## src/rtl/div_pkg.sv

```systemverilog
// Shared definitions for the 8-bit sequential restoring divider.
// Holds operand width, iteration count and the controller state type.
package div_pkg;

    localparam int DIV_W    = 8;
    localparam int DIV_ITER = 8;

    typedef enum logic [1:0] {
        IDLE = 2'd0,
        RUN  = 2'd1,
        DONE = 2'd2
    } state_t;

endpackage

```

## src/rtl/sub_8bit.sv

```systemverilog
// Trial subtractor: 9-bit minuend minus 8-bit subtrahend, lookahead carries.
// Ports: i_min[8:0], i_sub[7:0] -> o_diff[7:0] (low bits), o_borrow.
module sub_8bit (
    input  logic [8:0] i_min,
    input  logic [7:0] i_sub,
    output logic [7:0] o_diff,
    output logic       o_borrow
);

    logic [8:0] w_nb;
    logic [8:0] w_g;
    logic [8:0] w_p;
    logic [9:0] w_c;
    logic       w_t;

    // Subtract as i_min + ~sub + 1; every carry is expanded directly from
    // generate/propagate terms and the carry-in instead of rippling.
    always_comb begin
        w_nb = ~{1'b0, i_sub};
        w_g  = i_min & w_nb;
        w_p  = i_min ^ w_nb;
        w_c  = '0;
        w_t  = 1'b0;
        w_c[0] = 1'b1;
        for (int i = 0; i < 9; i++) begin
            w_c[i+1] = w_g[i];
            w_t      = w_p[i];
            for (int j = i - 1; j >= 0; j--) begin
                w_c[i+1] = w_c[i+1] | (w_t & w_g[j]);
                w_t      = w_t & w_p[j];
            end
            w_c[i+1] = w_c[i+1] | w_t;
        end
        o_diff   = w_p[7:0] ^ w_c[7:0];
        o_borrow = ~w_c[9];
    end

endmodule

```

## src/rtl/seq_div_8bit.sv

```systemverilog
// Sequential 8-bit unsigned restoring divider, one quotient bit per clock.
// Ports: clk, rst (sync, active-high), Start, A, B in; Q, R, Busy, Done out;
// Err out only when DIV_ZERO_ERR_EN is defined (B=0 short-cut to DONE).
module seq_div_8bit
    import div_pkg::*;
(
    input  logic       clk,
    input  logic       rst,
    input  logic       Start,
    input  logic [7:0] A,
    input  logic [7:0] B,
    output logic [7:0] Q,
    output logic [7:0] R,
    output logic       Busy,
    output logic       Done
`ifdef DIV_ZERO_ERR_EN
    ,
    output logic       Err
`endif
);

    state_t     r_state;
    state_t     w_next;
    logic [2:0] r_cnt;
    logic [7:0] r_a;
    logic [7:0] r_b;
    logic [7:0] r_rem;
    logic [6:0] r_quo;
    logic [7:0] r_q;
    logic [7:0] r_r;
    logic       w_zero;
    logic       w_last;
    logic [8:0] w_min;
    logic [7:0] w_diff;
    logic       w_borrow;
    logic [7:0] w_rem_nxt;
    logic [7:0] w_quo_nxt;

`ifdef DIV_ZERO_ERR_EN
    logic       r_err;
    assign w_zero = (B == 8'd0);
    assign Err    = r_err;
`else
    assign w_zero = 1'b0;
`endif

    assign w_last = (r_cnt == 3'(DIV_ITER - 1));

    // Partial remainder shifted left with the next dividend bit appended.
    assign w_min = {r_rem, r_a[DIV_W-1]};

    sub_8bit u_sub (
        .i_min    (w_min),
        .i_sub    (r_b),
        .o_diff   (w_diff),
        .o_borrow (w_borrow)
    );

    // On borrow the shifted value is kept; it is below B so fits 8 bits.
    assign w_rem_nxt = w_borrow ? w_min[7:0] : w_diff;
    assign w_quo_nxt = {r_quo, ~w_borrow};

    always_ff @(posedge clk) begin
        if (rst) begin
            r_state <= IDLE;
        end else begin
            r_state <= w_next;
        end
    end

    always_comb begin
        w_next = r_state;
        unique case (r_state)
            IDLE: begin
                if (Start) begin
                    w_next = w_zero ? DONE : RUN;
                end
            end
            RUN: begin
                if (w_last) begin
                    w_next = DONE;
                end
            end
            DONE:    w_next = IDLE;
            default: w_next = IDLE;
        endcase
    end

    always_comb begin
        Busy = (r_state != IDLE);
        Done = (r_state == DONE);
    end

    always_ff @(posedge clk) begin
        if (rst) begin
            r_cnt <= '0;
            r_a   <= '0;
            r_b   <= '0;
            r_rem <= '0;
            r_quo <= '0;
            r_q   <= '0;
            r_r   <= '0;
`ifdef DIV_ZERO_ERR_EN
            r_err <= 1'b0;
`endif
        end else begin
            unique case (r_state)
                IDLE: begin
                    if (Start) begin
                        r_a   <= A;
                        r_b   <= B;
                        r_rem <= '0;
                        r_quo <= '0;
                        r_cnt <= '0;
`ifdef DIV_ZERO_ERR_EN
                        r_err <= w_zero;
                        if (w_zero) begin
                            r_q <= 8'hFF;
                            r_r <= A;
                        end
`endif
                    end
                end
                RUN: begin
                    r_a   <= {r_a[6:0], 1'b0};
                    r_rem <= w_rem_nxt;
                    r_quo <= w_quo_nxt[6:0];
                    r_cnt <= r_cnt + 3'd1;
                    // Outputs only change with the final step.
                    if (w_last) begin
                        r_q <= w_quo_nxt;
                        r_r <= w_rem_nxt;
                    end
                end
                default: begin
                end
            endcase
        end
    end

    assign Q = r_q;
    assign R = r_r;

endmodule
```

## config.mk

```make
export PLATFORM = ihp-sg13g2
export DESIGN_NAME = seq_div_8bit
export DESIGN_NICKNAME = d
export VERILOG_FILES = /design/src/rtl/div_pkg.sv /design/src/rtl/sub_8bit.sv /design/src/rtl/seq_div_8bit.sv
export SDC_FILE = /design/constraint.sdc
export NUM_CORES = 1
export LEC_CHECK = 0
export BUFFER_PORTS_ARGS = -buffer_cell sg13g2_buf_2
export CAP_MARGIN = 40
export CORE_UTILIZATION = 31
export DETAILED_ROUTE_END_ITERATION = 10
export PLACE_DENSITY_LB_ADDON = 0.2
export SYNTH_ARGS = -nofsm -noshare
export SYNTH_HDL_FRONTEND = slang
export SYNTH_SLANG_ARGS = --single-unit
```

## constraint.sdc

```tcl
create_clock -name clk -period 3.2 [get_ports clk]
set_input_delay 0.64 -clock clk [delete_from_list [all_inputs] [get_ports clk]]
set_output_delay 0.64 -clock clk [all_outputs]
set_load 0.005 [all_outputs]
```

Word-level counts from Yosys, hierarchy flattened
Index checks and enable logic that the tools add are counted.

$add $sub $neg: 1. Eq/ne operators: 5. Mux-type cells: 12. Bitwise logic cells: 99. Reductions and logical operators: 7.

Operators with widths (number): $and A1 B1 Y1 (58); $or A1 B1 Y1 (37); $pmux W8 S2 (2); $mux W8 (3); $pmux W7 S2 (1); $and A9 B9 Y9 (1); $not A8 Y9 (1); $xor A9 B9 Y9 (1); $reduce_and A2 Y1 (4); $xor A8 B8 Y8 (1); $mux W7 (1); $pmux W3 S2 (1); $mux W2 (2); $ne A2 B2 Y1 const B (2); $pmux W2 S2 (1); $reduce_bool A2 Y1 (2); $add A3 B1 Y3 const B (1); $eq A3 B3 Y1 const B (1); $mux W3 (1); $eq A2 B1 Y1 const B (1); $eq A2 B2 Y1 const B (1); $logic_not A2 Y1 (1).

Register bits after elaboration: 52. Bits of input ports: 19. Output and inout port bits: 18. Logic and storage cells: 132.

Logic depth before layout (Yosys ltp)
Gate-level depths: netlist of the first run.

Depth after elaboration: 14. Depth in mapped cells: 10. Gate-level depth less buffers: 7.

Cells and area by module
Synthesis of the first run repeated with hierarchy kept, for this count alone.

Cells, all modules: 353. Area total of the unflattened synthesis: 5468.5 um^2.

By module, submodules not included: seq_div_8bit (instances 1, cells each 283, area each 4764.6 um^2, seq. area each 2547.4 um^2); sub_8bit (instances 1, cells each 70, area each 703.9 um^2, seq. area each 0.0 um^2).

Least setup slack after synthesis of the first run
Ideal clock, no wire load.

Path kind: reg2reg. Start: reg r_rem[4]. End: reg r_r[1] (netlist: R[1]). Library setup time: 132 ps. Data arrival time: 1314 ps. Data required time: 3068 ps. Slack: 1754 ps. Stages on the path, launching flop included: 10. Buffers on the path: 2. Clock period less this slack: 1446 ps. Cell sequence: dfrbpq_1 -> nor2b_1 -> nor2_1 -> a221oi_1 -> nand3_1 -> nand3_1 -> buf_2 -> buf_2 -> nand3b_1 -> nand4_1.

Longest elaborated chain between the ends: 10. Elaborated cells between the ends (all ways): 22. Those cells by class: 1 x mux; 21 x bitwise.

RTL lines: start: declaration (RTL line seq_div_8bit.sv:27) `logic [7:0] r_rem;`; start signal: assignment (RTL line seq_div_8bit.sv:126) `r_rem <= w_rem_nxt;`; $and A9 B9 Y9 or $xor A9 B9 Y9 (tied branches) (RTL line sub_8bit.sv:20, sub_8bit.sv:21); $and A1 B1 Y1 (on tied branches) (RTL line sub_8bit.sv:29, sub_8bit.sv:30); $or A1 B1 Y1 (tied with other cells) (4 in a row) (RTL line sub_8bit.sv:29) `w_c[i+1] = w_c[i+1] | (w_t & w_g[j]);`; $or A1 B1 Y1 or $and A1 B1 Y1 (tied branches) (RTL line sub_8bit.sv:29); $or A1 B1 Y1 (RTL line sub_8bit.sv:29); $or A1 B1 Y1 * (RTL line sub_8bit.sv:32) `w_c[i+1] = w_c[i+1] | w_t;`; $mux W8 * (RTL line seq_div_8bit.sv:60) `assign w_rem_nxt = w_borrow ? w_min[7:0] : w_diff;`; end signal: assignment (RTL line seq_div_8bit.sv:132) `r_r <= w_rem_nxt;`; end: declaration (RTL line seq_div_8bit.sv:30) `logic [7:0] r_r;`.

Mark *: on every way between the ends. The rest lies on a longest branch, timed or not. A chain may end at the register's enable or synchronous reset.

Final worst setup path of the first run
Start: reg r_rem[4]. End: reg r_rem[2].

Longest elaborated chain between the ends: 11. Elaborated cells between the ends (all ways): 23. Those cells by class: 2 x mux; 21 x bitwise.

RTL lines: $and A9 B9 Y9 or $xor A9 B9 Y9 (tied branches) (RTL line sub_8bit.sv:20, sub_8bit.sv:21); $and A1 B1 Y1 (on tied branches) (RTL line sub_8bit.sv:29, sub_8bit.sv:30); $or A1 B1 Y1 (tied with other cells) (4 in a row) (RTL line sub_8bit.sv:29); $or A1 B1 Y1 or $and A1 B1 Y1 (tied branches) (RTL line sub_8bit.sv:29); $or A1 B1 Y1 (RTL line sub_8bit.sv:29); $or A1 B1 Y1 * (RTL line sub_8bit.sv:32); $mux W8 * (RTL line seq_div_8bit.sv:60); $pmux W8 S2 * (RTL line seq_div_8bit.sv:107) `unique case (r_state)`.

Marks and branches as above.

==> flow_summary_export.csv, run 1 <==
group,metric,value,unit
run_status,status,"complete, no violations",
layout,multi_input_area,2470,µm²
synthesis,synth-xor-area-share,0.542,%
clocking,cts_tree,"built",
global_routing,grt_usage,5.25,%
synthesis,synth-simple-area-share,29.4,%
synthesis,yosysWarnings,1,
timing,final_hold_viol_count,0,
synthesis,muxShareOfSynthArea,4.75,%
routing,routedWlPerCell,22.7,µm
die,dieArea,27700,µm²
clocking,cts_buffers,9,
die,core,16800,µm²
pwr,power.density,220,nW/µm²
synthesis,syn-cell-area,5350,µm²
timing,fmax,0.538,GHz
job,maxCapViolCount,0,
layout,drive_gt1_share,10.9,%
clocking,hold_buffers,0,
setup_path,crit_arrival,1.98,ns
placed_design,dp.cells,446,
setup_path,r2r_cells,8,
setup_path,critPathLaunchType,"register",
placed_design,dp_hpwl,8090,µm
global_routing,overflow,0,
routing,routed_via_density,5.78,
layout,seq_area,2550,µm²
hold_path,hold_path_class,"register to register",
setup_path,critPathLaunch,"r_rem[4]$_SDFFE_PP0P_",
clocking,root_buffer,"buf_4",
routing,drc,0,
timing,drv_fanout,0,
clocking,clockBufferDepth,2,
synthesis,synth_seq_cells,52,
routing,drt_wl_total,10400,µm
routing,vias,2655,
die,taps,0,
clocking,cts_htree_levels,3,
pwr,total_leakage_power,676,nW
synthesis,synth_comb_area_leader,"simple AND/OR/NAND/NOR gates",
timing,rsz0062_at_grt,"no",
global_routing,grt_pass1_vias,2681,
setup_path,worst-path-max-fanout,8,
synthesis,synth_top_area_share,47.6,%
timing,slew_viol_final,0,
routing,first_pass_iters,4,
timing,tns,0,ns
synthesis,synthTopCellsByCount,"dfrbpq_1, nor2_1, nand2_1, inv_1, nor3_1",
placed_design,port_buffers,36,
timing,timing.final.crit_share,58.1,%
timing,tightest_slew,0.349,ns
synthesis,yosys.cell_count.top_type,"dfrbpq_1",
synthesis,synth_cell_types,32,
clocking,cts_resized,0,
die,io_pins,37,
setup_path,r2r-start,"r_rem[4]$_SDFFE_PP0P_",
layout,syn_to_final_growth,15.9,%
synthesis,synth_area_leader_cell,"dfrbpq_1",
global_routing,grt_max_degree,9,
global_routing,antenna_found_initial,0,
clocking,clock_latency,0.23,ns
synthesis,synth_area_leaders,"dfrbpq_1, nor2_1, mux2_1, a22oi_1, nand2_1",
synthesis,ys.flop_type,"dfrbpq_1",
clocking,clock_sinks,52,
timing,period_needed,1.86,ns
placed_design,place_congestion,0.478,
global_routing,grt_pass1_wl,16700,µm
setup_path,ff2ff_setup_slack,1.34,ns
die,floorplan.initialDensity,31.8,%
layout,nets,476,
synthesis,synthCells,354,
timing,clock_skew,0.00666,ns
setup_path,crit_type,"register to register",
layout,fillers,1125,
die,die_h,166,µm
timing,slew-limit-headroom,86.1,%
setup_path,endpoint_kind,"register",
routing,drtAntennaViolNets,0,
pwr,ir_drop,0.00316,V
die,die_w,166,µm
synthesis,ys_seq_area_share,47.6,%
layout,final_cells,459,
synthesis,syn-mean-instance-area,15.1,µm²
synthesis,synth_compound_gate_area_share,11.5,%
layout,antenna_cells,0,
setup_path,required,3.32,ns
clocking,cts_setup_buffers,0,
timing,setup_violations,0,
clocking,path_clk_slew,0.05,ns
die,num_rows,34,
routing,drt-initial-drc-count,167,
setup_path,cp-endpoint,"r_rem[2]$_SDFFE_PP0P_",
setup_path,reg2reg_to,"r_rem[2]$_SDFFE_PP0P_",
kinds of logic (layout without fill, tap and decap cells):
group                     after synthesis  after routing
xor gates and xnor gates                2              2
AOI/OAI and AO/OA                      59             59
and+or+nand+nor                       179            179
other                                   1             52
DFF                                    52             52
muxes                                  14             14
buffers and inverters                  47            101
per-layer routing:
metal	track usage [%]	up-vias	routed length [µm]
Metal5	0	-	0
Metal4	0.0164	0	235
Metal3	8.53	47	4750
Metal2	12.9	1183	5440
Metal1	-	1425	-
cell usage in the layout, fill, tap and decap left out, types with 5 or more instances in the layout:
master    synthesis  final
o21ai_1          11     11
nand2b_1          9      9
nor2_1           41     41
tiehi             1     52
nand2_1          34     34
a221oi_1          5      5
buf_4             2      9
mux2_1           14     14
inv_1            28     32
buf_1            13     23
a22oi_1          23     23
dfrbpq_1         52     52
or2_1             5      5
nor4_1            6      6
a21oi_1          17     17
nor3_1           24     24
nand3_1          22     22
nand4_1          11     11
nor2b_1          11     11
buf_2             2     36
power by group:
part	switching, mW	internal [mW]
sequential	0.0174	0.910
combinational	0.111	0.0729
clock	0.148	0.108
how the worst min path moves through the flow:
| stage | start | to | slack, ns | cells after the start |
|---|---|---|---|---|
| 6_report | Q[3]$_SDFFE_PP0P_ | Q[3]$_SDFFE_PP0P_ | 0.30 | 2 |
| 5_1_grt | Q[6]$_SDFFE_PP0P_ | Q[6]$_SDFFE_PP0P_ | 0.32 | 2 |
| 4_1_cts | Q[4]$_SDFFE_PP0P_ | Q[4]$_SDFFE_PP0P_ | 0.31 | 2 |
| 3_5_place_dp | Q[4]$_SDFFE_PP0P_ | Q[4]$_SDFFE_PP0P_ | 0.29 | 2 |
| 3_3_place_gp | Q[4]$_SDFFE_PP0P_ | Q[4]$_SDFFE_PP0P_ | 0.29 | 2 |
| 2_1_floorplan | r_quo[6]$_SDFFE_PP0P_ | Q[7]$_SDFFE_PP0P_ | 0.27 | 2 |
critical path: stages (launching register included):
cell      delay, ns
dfrbpq_1       0.28
nor2b_1        0.30
nor2_1         0.11
a221oi_1       0.30
nand3_1        0.14
nand3_1        0.13
buf_1          0.21
mux2_1         0.20
nand2b_1       0.08
state kept, by name (all words and copies together) (netlist names):
name / count
Q: 8
R: 8
r_a: 8
r_b: 8
r_cnt: 3
r_quo: 7
r_rem: 8
r_state: 2
metrics by stage:
step	total power [mW]	util, %	hold slack, ns	setup WS [ns]	cell area [µm²]
floorplan	1.08	-	0.274	1.75	5720
global placement	1.12	35.9	0.294	1.38	6050
detailed placement	1.12	35.9	0.294	1.36	6050
CTS	1.38	36.8	0.308	1.34	6200
global route	1.43	36.8	0.322	1.10	6200
finish	1.37	36.8	0.302	1.34	6200
area by class of cell:
type,instances,area share [%]
flip-flops and latches,52,41.1
multi-input cells,254,39.9
repair buffers,59,7.96
tie cells,52,6.08
inverters,29,2.57
clock buffers,9,2.11
clock inverters,4,0.351
No activity file was read; power rests on OpenSTA's default activity.
==> run 2: changes to the inputs <==
==> constraint.sdc (replaced) <==
create_clock -name clk -period 1.8 [get_ports clk]
set_input_delay 0.36 -clock clk [delete_from_list [all_inputs] [get_ports clk]]
set_output_delay 0.36 -clock clk [all_outputs]
set_load 0.005 [all_outputs]
==> run 2 against run 1 <==
  * Final cell count up 2.8%
  * Sequential cell count unchanged
  * Worst setup slack got worse by 1.2 ns
  * Via count is 4.6% higher
  * Critical path depth unchanged
  * Critical endpoint is now R[3]$_SDFFE_PP0P_
==> flow_summary_export.csv, run 2 (synthesized netlist as in run 1, its figures left out) <==
group,metric,value,unit
run_status,status,"complete, no violations",
global_routing,antenna_found_initial,0,
layout,layout.cells.most_common,"tiehi",
pwr,ir_drop,0.00335,V
pwr,p_switching,0.506,mW
timing,setup_violations,0,
routing,routedWlPerCell,23.4,µm
pwr,p_clk_share,18.7,%
die,floorplan.initialDensity,31.8,%
placed_design,port_buffers,36,
clocking,cts_htree_levels,3,
timing,drv_fanout,0,
routing,drt_wl_total,11000,µm
hold_path,worstHoldPathCells,3,
layout,final_cells,472,
pwr,power.density,389,nW/µm²
clocking,path_clk_slew,0.06,ns
pwr,intPower,1.96,mW
global_routing,grt_max_degree,9,
die,die_h,166,µm
setup_path,r2r-start,"r_rem[0]$_SDFFE_PP0P_",
clocking,clock_latency,0.24,ns
hold_path,hold_path_end,"r_b[7]$_SDFFE_PP0P_",
routing,drc,0,
layout,syn_to_final_growth,18.4,%
clocking,cts_tree,"built",
setup_path,cp_slowest_stage_delay,0.31,ns
placed_design,place_congestion,0.482,
layout,drive_gt1_share,12.7,%
clocking,clock_sinks,52,
setup_path,crit_path_top_delay_cell,"a221oi_1",
setup_path,crit_chain,"nand2b_1, a221oi_1, o21ai_1, a221oi_1, o21ai_1, buf_4, o21ai_1, and4_1",
placed_design,dp_hpwl,8530,µm
global_routing,grt_usage,5.54,%
pwr,swShare,20.5,%
setup_path,r2r_cells,8,
pwr,total_leakage_power,673,nW
layout,nets,489,
timing,period_needed,1.65,ns
setup_path,critPathLaunchType,"register",
pwr,seqPwrFrac,66.7,%
timing,clock_skew,0.00975,ns
routing,dr_wl_metal4,487,µm
clocking,root_buffer,"buf_4",
timing,fmax,0.606,GHz
layout,fillers,1105,
routing,wl_metal2,5600,µm
die,taps,0,
timing,tns,0,ns
timing,slew_viol_final,0,
routing,dr_wl_metal3,4950,µm
die,io_pins,37,
routing,first_pass_iters,4,
global_routing,overflow,0,
setup_path,crit_type,"register to register",
placed_design,placed_area,6130,µm²
setup_path,worst-path-max-fanout,7,
clocking,cts_buffers,9,
die,num_rows,34,
timing,tightest_slew,0.359,ns
setup_path,crit_arrival,1.78,ns
global_routing,grt_pass1_vias,2786,
hold_path,worstHoldStart,"B[7]",
setup_path,endpoint_kind,"register",
layout,antenna_cells,0,
die,core,16800,µm²
die,dieArea,27700,µm²
hold_path,hold_path_class,"primary input to register",
timing,timing.final.crit_share,91.6,%
routing,vias,2776,
pwr,p_comb_share,14.6,%
clocking,clockBufferDepth,2,
setup_path,reg2reg_to,"R[3]$_SDFFE_PP0P_",
job,maxCapViolCount,0,
setup_path,cpMostUsedCell,"o21ai_1",
timing,final_hold_viol_count,0,
timing,slew-limit-headroom,85.7,%
routing,drt-initial-drc-count,190,
placed_design,dp.cells,454,
routing,drtAntennaViolNets,0,
die,die_w,166,µm
setup_path,ff2ff_setup_slack,0.15,ns
layout,final_cell_mix,"tiehi, dfrbpq_1, nor2_1, buf_2, nand2_1",
layout,final_util,37.6,%
layout,finalInstanceArea,6340,µm²
setup_path,required,1.93,ns
global_routing,grt_pass1_wl,17600,µm
routing,routed_via_density,5.88,
## run 2: cell count changes in the layout (fill, tap and decap cells not counted), sizes merged
cell / change
buf: +13
## run 2: repair_timing
item	4_1_cts	5_1_grt
setup buffers	0	5
gates resized for setup	0	3
hold buffers	0	0
setup endpoints to repair	0	16
## run 2: power by group through the flow
stage	clock [mW]	sequential (mW)	combinational [mW]
after CTS	0.488	1.64	0.342
after detailed placement	0	1.67	0.341
after floorplan	0	1.66	0.253
after global routing	0.528	1.65	0.400
final	0.460	1.64	0.361
after global placement	0	1.67	0.333
## run 2: worst max-delay path by stage
stage	from	end	slack, ns
final	r_rem[0]$_SDFFE_PP0P_	R[3]$_SDFFE_PP0P_	0.15
after global placement	r_rem[0]$_SDFFE_PP0P_	R[3]$_SDFFE_PP0P_	0.15
after CTS	r_rem[0]$_SDFFE_PP0P_	R[3]$_SDFFE_PP0P_	0.07
after global routing	r_rem[0]$_SDFFE_PP0P_	R[3]$_SDFFE_PP0P_	-0.006
after floorplan	r_rem[4]$_SDFFE_PP0P_	R[1]$_SDFFE_PP0P_	0.35
after detailed placement	r_rem[0]$_SDFFE_PP0P_	R[3]$_SDFFE_PP0P_	0.09
## run 2: stage by stage
step | hold slack [ns] | total power, mW | setup WS [ns]
floorplan | 0.274 | 1.91 | 0.354
global placement | 0.289 | 2.00 | 0.151
detailed placement | 0.292 | 2.01 | 0.0922
CTS | 0.278 | 2.47 | 0.0743
global route | 0.271 | 2.57 | -0.00615
finish | 0.299 | 2.47 | 0.150
## run 2: layout make-up
class                           instances  area (µm²)  share of cell area, %
Tie cell                               52         377                   5.95
Clock inverter                          4        21.8                  0.343
Inverter                               29         160                   2.52
Multi-Input combinational cell        254        2480                   39.1
Clock buffer                            9         131                   2.06
Timing Repair Buffer                   72         621                   9.79
Sequential cell                        52        2550                   40.2
## run 2: layer usage
| metal | part of all wire, % | vias to the layer above | GRT usage (%) |
|---|---|---|---|
| Metal1 | - | 1463 | - |
| Metal2 | 51 | 1236 | 13.9 |
| Metal3 | 45 | 77 | 8.78 |
| Metal4 | 4.4 | 0 | 0.0491 |
| Metal5 | 0 | - | 0 |
## run 2: critical path: cells and delay by family, from the launching register on
kind / cells / cell delay (ns)
buffers and inverters: 1 / 0.10
DFF: 1 / 0.25
and+or+nand+nor: 2 / 0.26
AOI/OAI and AO/OA: 5 / 0.92
==> run 3: changes to the inputs <==
--- a/config.mk
+++ b/config.mk
@@ -5,11 +5,13 @@
 export SDC_FILE = /design/constraint.sdc
 export NUM_CORES = 1
 export LEC_CHECK = 0
+export ABC_AREA = 1
 export BUFFER_PORTS_ARGS = -buffer_cell sg13g2_buf_2
 export CAP_MARGIN = 40
 export CORE_UTILIZATION = 31
 export DETAILED_ROUTE_END_ITERATION = 10
 export PLACE_DENSITY_LB_ADDON = 0.2
+export RECOVER_POWER = 25
 export SYNTH_ARGS = -nofsm -noshare
 export SYNTH_HDL_FRONTEND = slang
 export SYNTH_SLANG_ARGS = --single-unit
==> run 3 against run 2 <==
  * Worst setup slack better by 0.13 ns
  * Clock skew is 0.0029 ns lower
  * Critical path depth is 6 higher
  * Clock power is 2% lower
  * Area after synthesis is 14% lower
  * Critical path type unchanged
  * Largest cell class unchanged
==> flow_summary_export.csv, run 3 <==
group,metric,value,unit
timing,rsz0062_at_grt,"no",
clocking,root_buffer,"buf_4",
die,io_pins,37,
global_routing,grt_usage,4.75,%
routing,drc,0,
die,dieArea,24600,µm²
layout,final_cell_mix,"o21ai_1, dfrbpq_1, tiehi, inv_1",
timing,tightest_slew,0.331,ns
hold_path,hold_path_class,"primary input to register",
die,taps,0,
clocking,clock_latency,0.24,ns
synthesis,ys_seq_area_share,55.5,%
timing,setup_violations,0,
setup_path,crit_chain,"inv_4, nand2_2, nand2_2, nand3_1, nand3_1, nand3_1, nand3_1, nand2_2, nand3_1, nand2_2, buf_1, nand3_1, nand2_1, a21oi_1",
clocking,path_clk_slew,0.05,ns
timing,slew-limit-headroom,86.8,%
global_routing,antenna_found_initial,0,
timing,period_needed,1.52,ns
setup_path,r2r_cells,14,
synthesis,synth_top_area_share,55.5,%
timing,fmax,0.659,GHz
run_status,status,"complete, no violations",
clocking,cts_resized,0,
setup_path,cp.buffers_inverters,2,
setup_path,crit_type,"register to register",
synthesis,yosysWarnings,1,
synthesis,ys.flop_type,"dfrbpq_1",
clocking,cts_setup_buffers,0,
synthesis,synthTopCellsByCount,"o21ai_1, dfrbpq_1, a21oi_1, nand2_1, inv_1",
pwr,total_leakage_power,555,nW
layout,antenna_cells,0,
routing,drt-initial-drc-count,80,
synthesis,yosys.cell_count.top_type,"o21ai_1",
setup_path,critPathLaunchType,"register",
global_routing,overflow,0,
routing,drtAntennaViolNets,0,
clocking,cts_htree_levels,3,
synthesis,syn-mean-instance-area,15.5,µm²
synthesis,synth_area_leader_cell,"dfrbpq_1",
setup_path,worst-path-max-fanout,7,
synthesis,syn-cell-area,4590,µm²
synthesis,synth_cell_types,21,
die,die_w,157,µm
clocking,cts_tree,"built",
timing,tns,0,ns
clocking,clock_sinks,52,
global_routing,grt_pass1_wl,13100,µm
setup_path,crit_arrival,1.64,ns
placed_design,dp_hpwl,6510,µm
setup_path,endpoint_kind,"register",
die,num_rows,31,
timing,timing.final.crit_share,84.3,%
setup_path,cp_slowest_stage_delay,0.24,ns
layout,syn_to_final_growth,19.6,%
timing,drv_fanout,0,
timing,clock_skew,0.00685,ns
placed_design,place_congestion,0.507,
layout,nets,426,
setup_path,cpMostUsedCell,"nand3_1",
global_routing,grt_max_degree,9,
layout,finalInstanceArea,5490,µm²
setup_path,required,1.92,ns
pwr,power.density,453,nW/µm²
synthesis,synthCells,297,
timing,slew_viol_final,0,
global_routing,grt_pass1_vias,2172,
layout,drive_gt1_share,11.2,%
die,floorplan.initialDensity,32.3,%
routing,routedWlPerCell,20.0,µm
synthesis,synth_seq_cells,52,
hold_path,worstHoldPathCells,2,
layout,layout.cells.most_common,"o21ai_1",
routing,routed_via_density,5.00,
routing,first_pass_iters,4,
layout,fillers,954,
clocking,clockBufferDepth,2,
job,maxCapViolCount,0,
setup_path,path_depth,14,
setup_path,crit_path_top_delay_cell,"dfrbpq_1",
die,core,14200,µm²
placed_design,port_buffers,36,
pwr,ir_drop,0.00953,V
setup_path,critical_path.top_delay_family,"simple AND/OR/NAND/NOR gates",
synthesis,synth_area_leaders,"dfrbpq_1, o21ai_1, a21oi_1, nand2_1, inv_1",
placed_design,placed_area,5360,µm²
die,die_h,157,µm
timing,final_hold_viol_count,0,
routing,drt_wl_total,8170,µm
routing,vias,2043,
clocking,cts_buffers,9,
clocking,hold_buffers,0,
run 3: cell count changes in the layout (fill, tap and decap cells not counted), sizes merged, moves of 11 or more:
cell,previous run,this run
buf,81,69
mux2,14,0
nand3,22,10
nor3,24,1
o21ai,11,54
a21oi,17,38
a22oi,23,5
nand4,11,0
nand2,34,47
nor2,41,22
run 3: path summary, 6_finish.rpt:
check	startpoint	to	slack, ns
setup / recovery	r_a[7]$_SDFFE_PP0P_	R[7]$_SDFFE_PP0P_	0.28
hold reg to reg	r_cnt[2]$_SDFFE_PP0P_	r_cnt[2]$_SDFFE_PP0P_	0.29
setup reg to reg	r_a[7]$_SDFFE_PP0P_	R[7]$_SDFFE_PP0P_	0.28
hold / removal	rst	r_quo[2]$_SDFFE_PP0P_	0.28
run 3: per-layer routing:
layer / global-route usage [%] / wire length [µm] / vias to the layer above
Metal5: 0 / 0 / -
Metal4: 0 / 115 / 0
Metal3: 7.60 / 3450 / 17
Metal2: 11.8 / 4600 / 840
Metal1: - / - / 1186
run 3: worst register-to-register path, delay by kind of cell, from the launching register on:
kind / cells / stage delay (ns)
compound gates: 1 / 0.06
buf+inv: 2 / 0.19
flops: 1 / 0.24
simple gates: 11 / 0.92
run 3: stage by stage:
step / power (mW) / hold WS (ns) / utilization [%] / worst slack [ns] / instances
3_5_place_dp: 2.06 / 0.279 / 37.7 / 0.276 / 396
3_3_place_gp: 2.06 / 0.279 / 37.7 / 0.324 / 396
4_1_cts: 2.51 / 0.274 / 38.7 / 0.266 / 409
2_1_floorplan: 1.98 / 0.266 / - / 0.564 / 348
6_report: 2.49 / 0.280 / 38.6 / 0.282 / 409
5_1_grt: 2.60 / 0.269 / 38.6 / 0.0987 / 409
run 3: power breakdown:
group	internal (mW)	total, mW	switching, mW
logic	0.125	0.367	0.242
registers	1.64	1.67	0.0313
clock network	0.191	0.451	0.260
total	1.95	2.49	0.533
run 3: cell type report:
type | count | area [µm²] | area share [%]
Inverter | 38 | 214 | 3.90
Timing Repair Buffer | 60 | 479 | 8.72
Sequential cell | 52 | 2550 | 46.4
Tie cell | 52 | 377 | 6.87
Clock buffer | 9 | 131 | 2.38
Multi-Input combinational cell | 194 | 1720 | 31.3
Clock inverter | 4 | 21.8 | 0.397
run 3: cell families (layout without fill, tap and decap cells):
logic type,Yosys count,after routing,synth area share [%]
buf+inv,50,111,6.91
flops,52,52,55.5
compound gates,97,97,19.4
simple gates,91,91,16.2
xor+xnor,6,6,1.90
other cells,1,52,0.158
